## src/rtl/mips_alu_pkg.sv

```systemverilog
// Shared types and funct encodings for the MIPS execute block.
// Control codes follow the classic MIPS ALU-control mapping.
package mips_alu_pkg;

    typedef enum logic [1:0] {
        ALUOP_ADD   = 2'b00,
        ALUOP_SUB   = 2'b01,
        ALUOP_RTYPE = 2'b10,
        ALUOP_RSVD  = 2'b11
    } aluop_e;

    typedef enum logic [2:0] {
        AND = 3'b000,
        OR  = 3'b001,
        ADD = 3'b010,
        SUB = 3'b110,
        SLT = 3'b111
    } alu_ctrl_e;

    localparam logic [5:0] F_ADD = 6'b100000;
    localparam logic [5:0] F_SUB = 6'b100010;
    localparam logic [5:0] F_AND = 6'b100100;
    localparam logic [5:0] F_OR  = 6'b100101;
    localparam logic [5:0] F_SLT = 6'b101010;

endpackage

```

## src/rtl/mips_alu_control_decoder.sv

```systemverilog
// Combinational ALUop/funct decoder producing the 3-bit ALU control code.
// Reserved ALUop and unknown funct values fall back to add.
module alu_control_decoder
    import mips_alu_pkg::*;
(
    input  aluop_e    aluop,
    input  logic [5:0] funct,
    output alu_ctrl_e alu_ctrl
);

    always_comb begin
        alu_ctrl = ADD;
        case (aluop)
            ALUOP_ADD: alu_ctrl = ADD;
            ALUOP_SUB: alu_ctrl = SUB;
            ALUOP_RTYPE: begin
                case (funct)
                    F_ADD:   alu_ctrl = ADD;
                    F_SUB:   alu_ctrl = SUB;
                    F_AND:   alu_ctrl = AND;
                    F_OR:    alu_ctrl = OR;
                    F_SLT:   alu_ctrl = SLT;
                    default: alu_ctrl = ADD;
                endcase
            end
            default: alu_ctrl = ADD;
        endcase
    end

endmodule

```

## src/rtl/mips_alu_unit.sv

```systemverilog
// MIPS execute block: ALU-control decode, operation mux and a single
// result/zero register stage with asynchronous active-high reset.
module mips_alu_unit
    import mips_alu_pkg::*;
#(
    parameter int WIDTH = 32
) (
    input  logic             clk_i,
    input  logic             rst_i,
    input  logic [WIDTH-1:0] srcA_i,
    input  logic [WIDTH-1:0] srcB_i,
    input  logic [1:0]       ALUop_i,
    input  logic [5:0]       funct_i,
    output logic [2:0]       aluControl_o,
    output logic [WIDTH-1:0] aluResult_o,
    output logic             zero_o
);

    alu_ctrl_e        alu_ctrl;
    logic [WIDTH-1:0] result_d;
    logic             slt_bit;

    alu_control_decoder u_dec (
        .aluop    (aluop_e'(ALUop_i)),
        .funct    (funct_i),
        .alu_ctrl (alu_ctrl)
    );

    assign aluControl_o = alu_ctrl;
    assign slt_bit      = $signed(srcA_i) < $signed(srcB_i);

    // Codes the decoder never emits (011/100/101) yield zero.
    always_comb begin
        result_d = '0;
        case (alu_ctrl)
            ADD:     result_d = srcA_i + srcB_i;
            SUB:     result_d = srcA_i - srcB_i;
            AND:     result_d = srcA_i & srcB_i;
            OR:      result_d = srcA_i | srcB_i;
            SLT:     result_d = {{(WIDTH-1){1'b0}}, slt_bit};
            default: result_d = '0;
        endcase
    end

    always_ff @(posedge clk_i or posedge rst_i) begin
        if (rst_i) begin
            aluResult_o <= '0;
            zero_o      <= 1'b1;
        end else begin
            aluResult_o <= result_d;
            zero_o      <= (result_d == '0);
        end
    end

endmodule

```

## config.mk

```make
export PLATFORM = ihp-sg13g2
export DESIGN_NAME = mips_alu_unit
export DESIGN_NICKNAME = d
export VERILOG_FILES = /design/src/rtl/mips_alu_pkg.sv /design/src/rtl/mips_alu_control_decoder.sv /design/src/rtl/mips_alu_unit.sv
export SDC_FILE = /design/constraint.sdc
export NUM_CORES = 1
export LEC_CHECK = 0
export ABC_AREA = 1
export BUFFER_PORTS_ARGS = -buffer_cell sg13g2_buf_4
export CAP_MARGIN = 20
export CORE_MARGIN = 20
export CORE_UTILIZATION = 32
export CTS_BUF_LIST = sg13g2_buf_8 sg13g2_buf_16
export DETAILED_ROUTE_END_ITERATION = 6
export PLACE_DENSITY = 0.53
export SETUP_SLACK_MARGIN = 0.4
export SLEW_MARGIN = 30
export SYNTH_ARGS = -nofsm -noshare
export SYNTH_HDL_FRONTEND = slang
export SYNTH_SLANG_ARGS = --single-unit
```

## constraint.sdc

```tcl
create_clock -name clk_i -period 3.1 [get_ports clk_i]
set_input_delay 0.31 -clock clk_i [delete_from_list [all_inputs] [get_ports clk_i]]
set_output_delay 0.31 -clock clk_i [all_outputs]
set_load 0.02 [all_outputs]
```

* Word level (Yosys, flattened, before mapping)
Cells that the tools add are included.
Word-level totals: flip-flop bits (word level) 33, output and inout port bits 36, word-level logic and storage cells 22
Cells by class: $add $sub $neg 2, magnitude comparators 1, equal/unequal tests 10, muxes and demuxes 3, bitwise gates (word level) 2, reductions and logical operators 2
Operators by type and width (count):
- one-hot mux 32 bit (5 select lines) | 1
- adder 32 bit | 1
- AND 32 bit | 1
- logical NOT 32 bit | 1
- < comparator 32 bit | 1
- bitwise OR 32 bit | 1
- subtractor 32 bit | 1
- equality test 6 bit, second input constant | 4
- one-hot mux 3 bit (4 select lines) | 1
- equality test 3 bit, second input constant | 2
- one-hot mux 3 bit (2 select lines) | 1
- equality test 3 x 1 -> 1 bit, second input constant | 1
- equality test 3 x 2 -> 1 bit, second input constant | 1
- logical NOT 3 bit | 1
- equality test 2 x 1 -> 1 bit, second input constant | 1
- equality test 2 bit, second input constant | 1

* Logic depth before layout (Yosys ltp)
Gate-level depths: netlist (run 1).
depth in word-level cells 6, gate-level depth with buffers 56, gate-level depth less buffers 56

* By module
Synthesis (run 1) repeated with hierarchy kept, for this count alone.
Second synthesis, totals: cells, all modules 737, area total of the unflattened synthesis 7387.9 um^2
By module, submodules not included:
- mips_alu_unit | instances 1, cells each 722, area each 7240.9 um^2, sequential area each 1616.6 um^2
- alu_control_decoder | instances 1, cells each 15, area each 147.0 um^2, sequential area each 0.0 um^2

* Worst setup path after synthesis (run 1)
No wires, ideal clock.
kind in2reg, start input srcA_i[2], end register zero_o, library setup time 119 ps, data arrival time 2949 ps, slack 33 ps, stages 54, path buffers 0, path through nand2_1 -> inv_2 -> nor2_2 -> inv_1 -> nand2_2 -> nand2_2 -> nand2_2 -> nand2_2 -> nand2_2 -> nand2_2 -> nand2_2 -> nand2_2 -> nand2_2 -> nand2_2 -> nand2_2 -> nand2_2 -> nand2_2 -> nand2_2 -> (+18 left out) -> nand2_2 -> nand2_2 -> nand2_2 -> nand2_2 -> nand2_2 -> nand2_2 -> nand2_2 -> nand2_2 -> nand2_2 -> nand2_2 -> nand2_2 -> nand3_1 -> xnor2_1 -> nor2_2 -> nor2b_2 -> nand2_2 -> nor2_2 -> nand2_2
On the way: longest elaborated chain between the ends 3
RTL lines:
- from (decl) | RTL line mips_alu_unit.sv:10 | input logic [WIDTH-1:0] srcA_i,
- subtractor 32 bit, or another cell as far along | RTL line mips_alu_unit.sv:37 | SUB: result_d = srcA_i - srcB_i;
- one-hot mux 32 bit (5 select lines) * | RTL line mips_alu_unit.sv:35 | case (alu_ctrl)
- logical NOT 32 bit * | RTL line mips_alu_unit.sv:51 | zero_o <= (result_d == '0);
- to (signal assigned) | RTL line mips_alu_unit.sv:51
- to (decl) | RTL line mips_alu_unit.sv:16 | output logic zero_o
Every way passes the cells marked *; elsewhere a longest branch is shown, timed or not.

* Final worst setup path (run 1)
start input srcB_i[0], end register zero_o
On the way: longest elaborated chain between the ends 3
RTL lines:
- from (decl) | RTL line mips_alu_unit.sv:11 | input logic [WIDTH-1:0] srcB_i,
- subtractor 32 bit, or another cell as far along | RTL line mips_alu_unit.sv:37
- one-hot mux 32 bit (5 select lines) * | RTL line mips_alu_unit.sv:35
- net result_d[0] | RTL line mips_alu_unit.sv:20 | logic [WIDTH-1:0] result_d;
- logical NOT 32 bit * | RTL line mips_alu_unit.sv:51
Mark *: on every way through the listed nets, which the timed path passes. The rest lies on a longest branch.

==> results of run 1 <==
## registers in the layout, indices dropped and copies added, names as in the netlist
register,cells
zero_o,1
aluResult_o,32
## critical path: cells and delay by family
kind | cells | cell delay (ns)
buffers and inverters | 46 | 3.11
and+or+nand+nor | 4 | 0.25
AOI/OAI and AO/OA | 1 | 0.09
## stage by stage
step           area [sq um]  setup TNS, ns  utilization (%)
2_1_floorplan          7280              0                -
3_3_place_gp           9830          -1.55             44.4
3_5_place_dp           9830          -1.89             44.4
4_1_cts               11000         -0.484             49.7
5_1_grt               11300          -4.68             50.9
6_report              11300          -2.23             50.9
## layer usage
metal,part of all wire [%],vias to the layer above,track usage [%]
Metal1,-,3059,-
Metal2,53,2495,20.8
Metal3,41,208,12.3
Metal4,5.9,0,0.469
Metal5,0,-,0
## kinds of logic after synthesis
family	share of synthesized area [%]
simple gates	51.7
xor+xnor	2.20
flops	22.2
compound gates	14.3
buf+inv	9.56
## worst min-delay path by stage
stage	end	slack, ns	cells past startpoint
2_1_floorplan	aluResult_o[0]	0.50	0
3_3_place_gp	aluResult_o[20]	0.54	1
3_5_place_dp	aluResult_o[14]	0.54	1
4_1_cts	aluResult_o[25]	0.41	2
5_1_grt	aluResult_o[25]	0.42	2
6_report	aluResult_o[25]	0.42	2
## synthesized netlist by cell type
cell / count / area, sq um
buf_1: 8 / 58.1
buf_2: 1 / 9.07
buf_4: 3 / 43.5
and2_1: 4 / 36.3
xor2_1: 2 / 29.0
inv_1: 102 / 555
nand2b_2: 3 / 43.5
nor2b_1: 11 / 99.8
nor2_1: 107 / 777
a21o_1: 4 / 50.8
xnor2_1: 9 / 131
o21ai_1: 48 / 435
nor2b_2: 3 / 38.1
or4_1: 1 / 14.5
nand3b_1: 3 / 38.1
nand2_1: 104 / 755
nor4_1: 3 / 32.7
inv_2: 4 / 29.0
nand4_1: 2 / 21.8
a21oi_1: 45 / 408
nand3_1: 80 / 726
a21oi_2: 4 / 58.1
nor3_1: 5 / 45.4
nor2_2: 7 / 76.2
nand2_2: 73 / 795
a22oi_1: 8 / 86.8
nand2b_1: 29 / 263
dfrbpq_1: 33 / 1620
## layout by cell type, fill, tap and decap left out, drive strengths merged
cell type,n
a21oi,49
nand3,80
or4,1
nor2b,14
xnor2,9
nand2,177
nand4,2
nor2,114
xor2,2
inv,113
a22oi,8
and2,4
nor4,3
buf,401
a21o,4
nand2b,32
dfrbpq,33
nor3,5
o21ai,48
nand3b,3
## power groups by stage
| stage | clock, uW | sequential (uW) | combinational [uW] |
|---|---|---|---|
| after floorplan | 0 | 699 | 262 |
| after global placement | 0 | 663 | 560 |
| after detailed placement | 0 | 663 | 565 |
| after CTS | 365 | 660 | 619 |
| after global routing | 382 | 663 | 714 |
| final | 354 | 659 | 649 |
## cell type report
cell class                      count  area (sq um)  area share [%]
Multi-Input combinational cell    555          5040            44.7
Timing Repair Buffer              392          3770            33.5
Sequential cell                    33          1620            14.3
Inverter                          106           588            5.22
Clock buffer                        9           212            1.88
Clock inverter                      7          38.1           0.338
## what timing repair did
item	in CTS	in global routing
pin swaps	16	12
setup endpoints to repair	10	14
gates resized for setup	12	28
setup buffers	115	20
cloned	0	0
==> impl_metrics.ini, run 1 <==
[power_and_ir_drop]
seqPwrFrac_pct = 39.7
p_per_area_mw_per_mm2 = 147
total_power_uw = 1660
power.switching_uw = 483
p_int_uw = 1180
switching_share_pct = 29.1
ir_drop_mv = 11.0
p_leak_uw = 0.743
clkPwrFrac_pct = 21.3
combPwrFrac_pct = 39.0

[status]
violations = setup timing
status = finished, violations left

[timing]
drv_fanout = 0
fin_crit_sh_pct = 120
worstMarginPinSlew_ns = 0.235
holdWs_ns = 0.423
slew_headroom_pct = 90.6
clock.fmax_mhz = 270
hold_violations = 0
rsz0062_at_grt = true
min_period_ns = 3.71
layout_setup_ws_ns = -0.606
maxSlewViolCount = 0
setup_viol = 8

[setup_path]
path_common_cell = buf_1
worst-setup-path-type = in2reg
worstSetupStartpointType = input port
critPathMaxStageDelay_ns = 0.09
cp-endpoint = zero_o
cp.arrival_ns = 3.77
cp.required_ns = 3.16
crit_fanout = 2
crit_start = srcB_i[0]
critPathCaptureType = flip-flop
critPathSlowestCell = a22oi_1

[place]
dp_slack_ns = -0.395
gp_congestion = 0.527
post-dp-hpwl_um = 17000
dpl.cell_count = 951
port_buffers = 109

[drt]
detail-route-antenna-nets = 0
drc_errors = 0
wl_per_cell_um = 20.3
dr.pass1.iters = 6
wl_metal4_um = 1330
vias_per_cell = 5.23
dr_total_vias = 5762
initialDrtViolationCount = 384
postRouteWirelength_um = 22400
wl_metal3_um = 9220
wl_metal2_um = 11800

[synth]
synthCells = 706
ys_seq_area_share_pct = 22.2
netlist-cell-type-count = 28
ys_ff_latch = 33
postSynthAreaPerCell_sq_um = 10.3
synth_warnings = 1
synthesis.nets = 780
syn_area_sq_mm = 0.00727

[cts]
clk_path_buf_depth = 2
clk_pin_slew_ns = 0.03
cts.htree.levels = 3
cts_made_buffers = 9
cts_root_buf = buf_8
cts_hold_buf = 0
tritoncts = built
clock-sinks = 33

[floorplanning]
num_rows = 39
die-area_sq_mm = 0.0364
start_util_pct = 32.8
io_pins = 110
coreArea_sq_mm = 0.0221
die_w_um = 191
tap_cells = 0
fp.dieH_um = 191

[finish]
fin_nets = 1171
insertedDiodeCount = 0
area_growth_pct = 54.9
nFillCells = 1402
drive_above_1_share_pct = 22.7
stdcell_count = 1102

[global_route]
grt_pass1_vias = 5661
antenna_found_initial = 0
grt_max_degree = 9
gr-usage-all-layers_pct = 8.12
grt_pass1_wl_um = 34600
gr-total-overflow = 0

[worst_hold_path]
hold_class = in2async

[run]
maxCapViolCount = 0
Power figures use the tool's default switching activity.
==> run 2, diff against run 1 <==
--- a/config.mk
+++ b/config.mk
@@ -5,14 +5,12 @@
 export SDC_FILE = /design/constraint.sdc
 export NUM_CORES = 1
 export LEC_CHECK = 0
-export ABC_AREA = 1
 export BUFFER_PORTS_ARGS = -buffer_cell sg13g2_buf_4
 export CAP_MARGIN = 20
-export CORE_MARGIN = 20
 export CORE_UTILIZATION = 32
 export CTS_BUF_LIST = sg13g2_buf_8 sg13g2_buf_16
 export DETAILED_ROUTE_END_ITERATION = 6
-export PLACE_DENSITY = 0.53
+export PLACE_DENSITY = 0.51
 export SETUP_SLACK_MARGIN = 0.4
 export SLEW_MARGIN = 30
 export SYNTH_ARGS = -nofsm -noshare
==> run 2 against run 1 <==
Flip-flop and latch count unchanged. Worst setup slack better by 0.90 ns. The flow now finishes without violations. Power up 11%. Largest cell class unchanged. Area after synthesis up 47%. Core utilization down 11 points. Highest routed layer unchanged. Combinational power up 25%. Clock-buffer cell count unchanged. Critical path depth down 23.
==> impl_metrics.ini, run 2 <==
[status]
status = completed

[setup_path]
crit_start = srcA_i[0]
critPathMaxStageDelay_ns = 0.21
critPathSlowestCell = a221oi_1
worstSetupStartpointType = input port
crit_fanout = 4
crit_buf_inv = 19
path_common_cell = buf_1
critPathTopFamily = buffers and inverters
critPathCaptureType = flip-flop
cp.arrival_ns = 2.87
worst-setup-path-type = in2reg
crit_cells = 28
cp.required_ns = 3.16
cp-endpoint = aluResult_o[13]

[synth]
yosys.area.top_type = dfrbpq_1
netlist-cell-type-count = 35
synth.area.mux_share_pct = 1.19
yosys.area_share.simple_pct = 40.5
postSynthAreaPerCell_sq_um = 10.8
ys_seq_area_share_pct = 15.1
synth_warnings = 1
synthesis.nets = 1063
synth_compound_area_share_pct = 26.6
synthCells = 989
netlist_top_cells_count = 135 x nand2_1, 112 x o21ai_1, 76 x nor2_1
ys_ff_latch = 33
synth_comb_area_leader = simple AND/OR/NAND/NOR gates
syn_area_sq_mm = 0.0107
synth_top_flop_cell = dfrbpq_1
synth.most_common_cell = nand2_1
synthTopCellsByArea = dfrbpq_1 15%, o21ai_1 9.5%, nand2_1 9.2%
synthXorXnorAreaFrac_pct = 5.70
yosysTopAreaCellShare_pct = 15.1

[drt]
vias_per_cell = 6.18
detail-route-antenna-nets = 0
wl_metal4_um = 856
wl_per_cell_um = 26.0
drc_errors = 0
dr.pass1.iters = 5
postRouteWirelength_um = 30900
initialDrtViolationCount = 372
wl_metal3_um = 14700
dr_total_vias = 7341
wl_metal2_um = 15400

[cts]
cts_made_buffers = 9
tritoncts = built
clk_pin_slew_ns = 0.03
clk_path_buf_depth = 2
cts.htree.levels = 3
clock-sinks = 33
cts_root_buf = buf_8

[finish]
drive_above_1_share_pct = 13.0
insertedDiodeCount = 0
fin_nets = 1256
layout_commonest_cell = buf_1
largestRegisters = aluResult_o (32), zero_o (1)
area_growth_pct = 22.3
final_cell_mix = 157 x buf_1, 133 x nand2_1, 112 x o21ai_1
regMostFlops = aluResult_o
largest_reg_flops = 32

[floorplanning]
tap_cells = 0
die-area_sq_mm = 0.0475
fp.dieH_um = 218
coreArea_sq_mm = 0.0331
die_w_um = 218
start_util_pct = 32.3
io_pins = 110
num_rows = 48

[timing]
holdWs_ns = 0.409
hold_violations = 0
slew_headroom_pct = 88.8
fin_crit_sh_pct = 90.7
maxSlewViolCount = 0
worstMarginPinSlew_ns = 0.282
drv_fanout = 0
rsz0062_at_grt = true
setup_viol = 0
clock.fmax_mhz = 356
min_period_ns = 2.81

[power_and_ir_drop]
p_leak_uw = 1.29
p_per_area_mw_per_mm2 = 141
ir_drop_mv = 3.44
total_power_uw = 1840

[place]
port_buffers = 109
gp_congestion = 0.508
post-dp-hpwl_um = 25700

[global_route]
grt_max_degree = 9
grt_pass1_wl_um = 47800
gr-total-overflow = 0
gr-usage-all-layers_pct = 8.54
grt_pass1_vias = 7252
antenna_found_initial = 0

[run]
maxCapViolCount = 0

[worst_hold_path]
hold_class = in2reg
[run 2: metal layers]
| layer | track usage, % | part of all wire (%) | up-vias |
|---|---|---|---|
| Metal1 | - | - | 3858 |
| Metal5 | 0 | 0 | - |
| Metal4 | 0.149 | 2.8 | 0 |
| Metal3 | 14.6 | 47 | 161 |
| Metal2 | 19.9 | 50 | 3322 |
[run 2: layout make-up]
class                   count  area [sq um]
repair buffers            282          3000
clock buffers               9           212
clock inverters             7          38.1
fillers                  2296         20000
multi-input cells         809          7970
flip-flops and latches     33          1620
inverters                  47           263
[run 2: tightest hold or removal path: stages]
cell and delay (ns):
buf_4 0.07, a22oi_1 0.08, o21ai_1 0.07
[run 2: worst min path at each step]
stage | start | endpoint | slack (ns) | cells past startpoint
final | srcB_i[3] | aluResult_o[3] | 0.41 | 3
after global routing | srcB_i[3] | aluResult_o[3] | 0.41 | 3
after CTS | srcB_i[3] | aluResult_o[3] | 0.40 | 3
after detailed placement | aluResult_o[18] | aluResult_o[18] | 0.54 | 1
after global placement | aluResult_o[13] | aluResult_o[13] | 0.54 | 1
after floorplan | aluResult_o[0] | aluResult_o[0] | 0.50 | 0
[run 2: cells by family (layout without fill, tap and decap cells)]
| group | Yosys count | count (layout) |
|---|---|---|
| xor+xnor | 42 | 42 |
| compound gates | 278 | 278 |
| mux | 7 | 7 |
| buf+inv | 147 | 345 |
| flops | 33 | 33 |
| simple gates | 482 | 482 |
[run 2: repair_timing]
item / CTS / global route
resized for setup: 13 / 12
pin swaps: 30 / 13
hold buffers: 0 / 0
setup buffers: 35 / 14
endpoints found under the setup margin: 1 / 4
hold endpoints to repair: 0 / 0
gates cloned: 0 / 0
[run 2: per-stage QoR]
stage	TNS, ns	util (%)	setup slack (ns)	std cells	area [sq um]
CTS	0	38.9	0.346	1173	12900
detailed placement	-0.0170	37.2	-0.0170	1122	12300
global placement	-0.107	37.2	-0.107	1122	12300
floorplan	0	-	0.474	989	10700
finish	0	39.6	0.290	1187	13100
global route	0	39.6	0.106	1187	13100
[run 2: where the power goes]
group	switching (uW)	internal, uW
sequential	13.9	659
clock	136	220
combinational	444	369
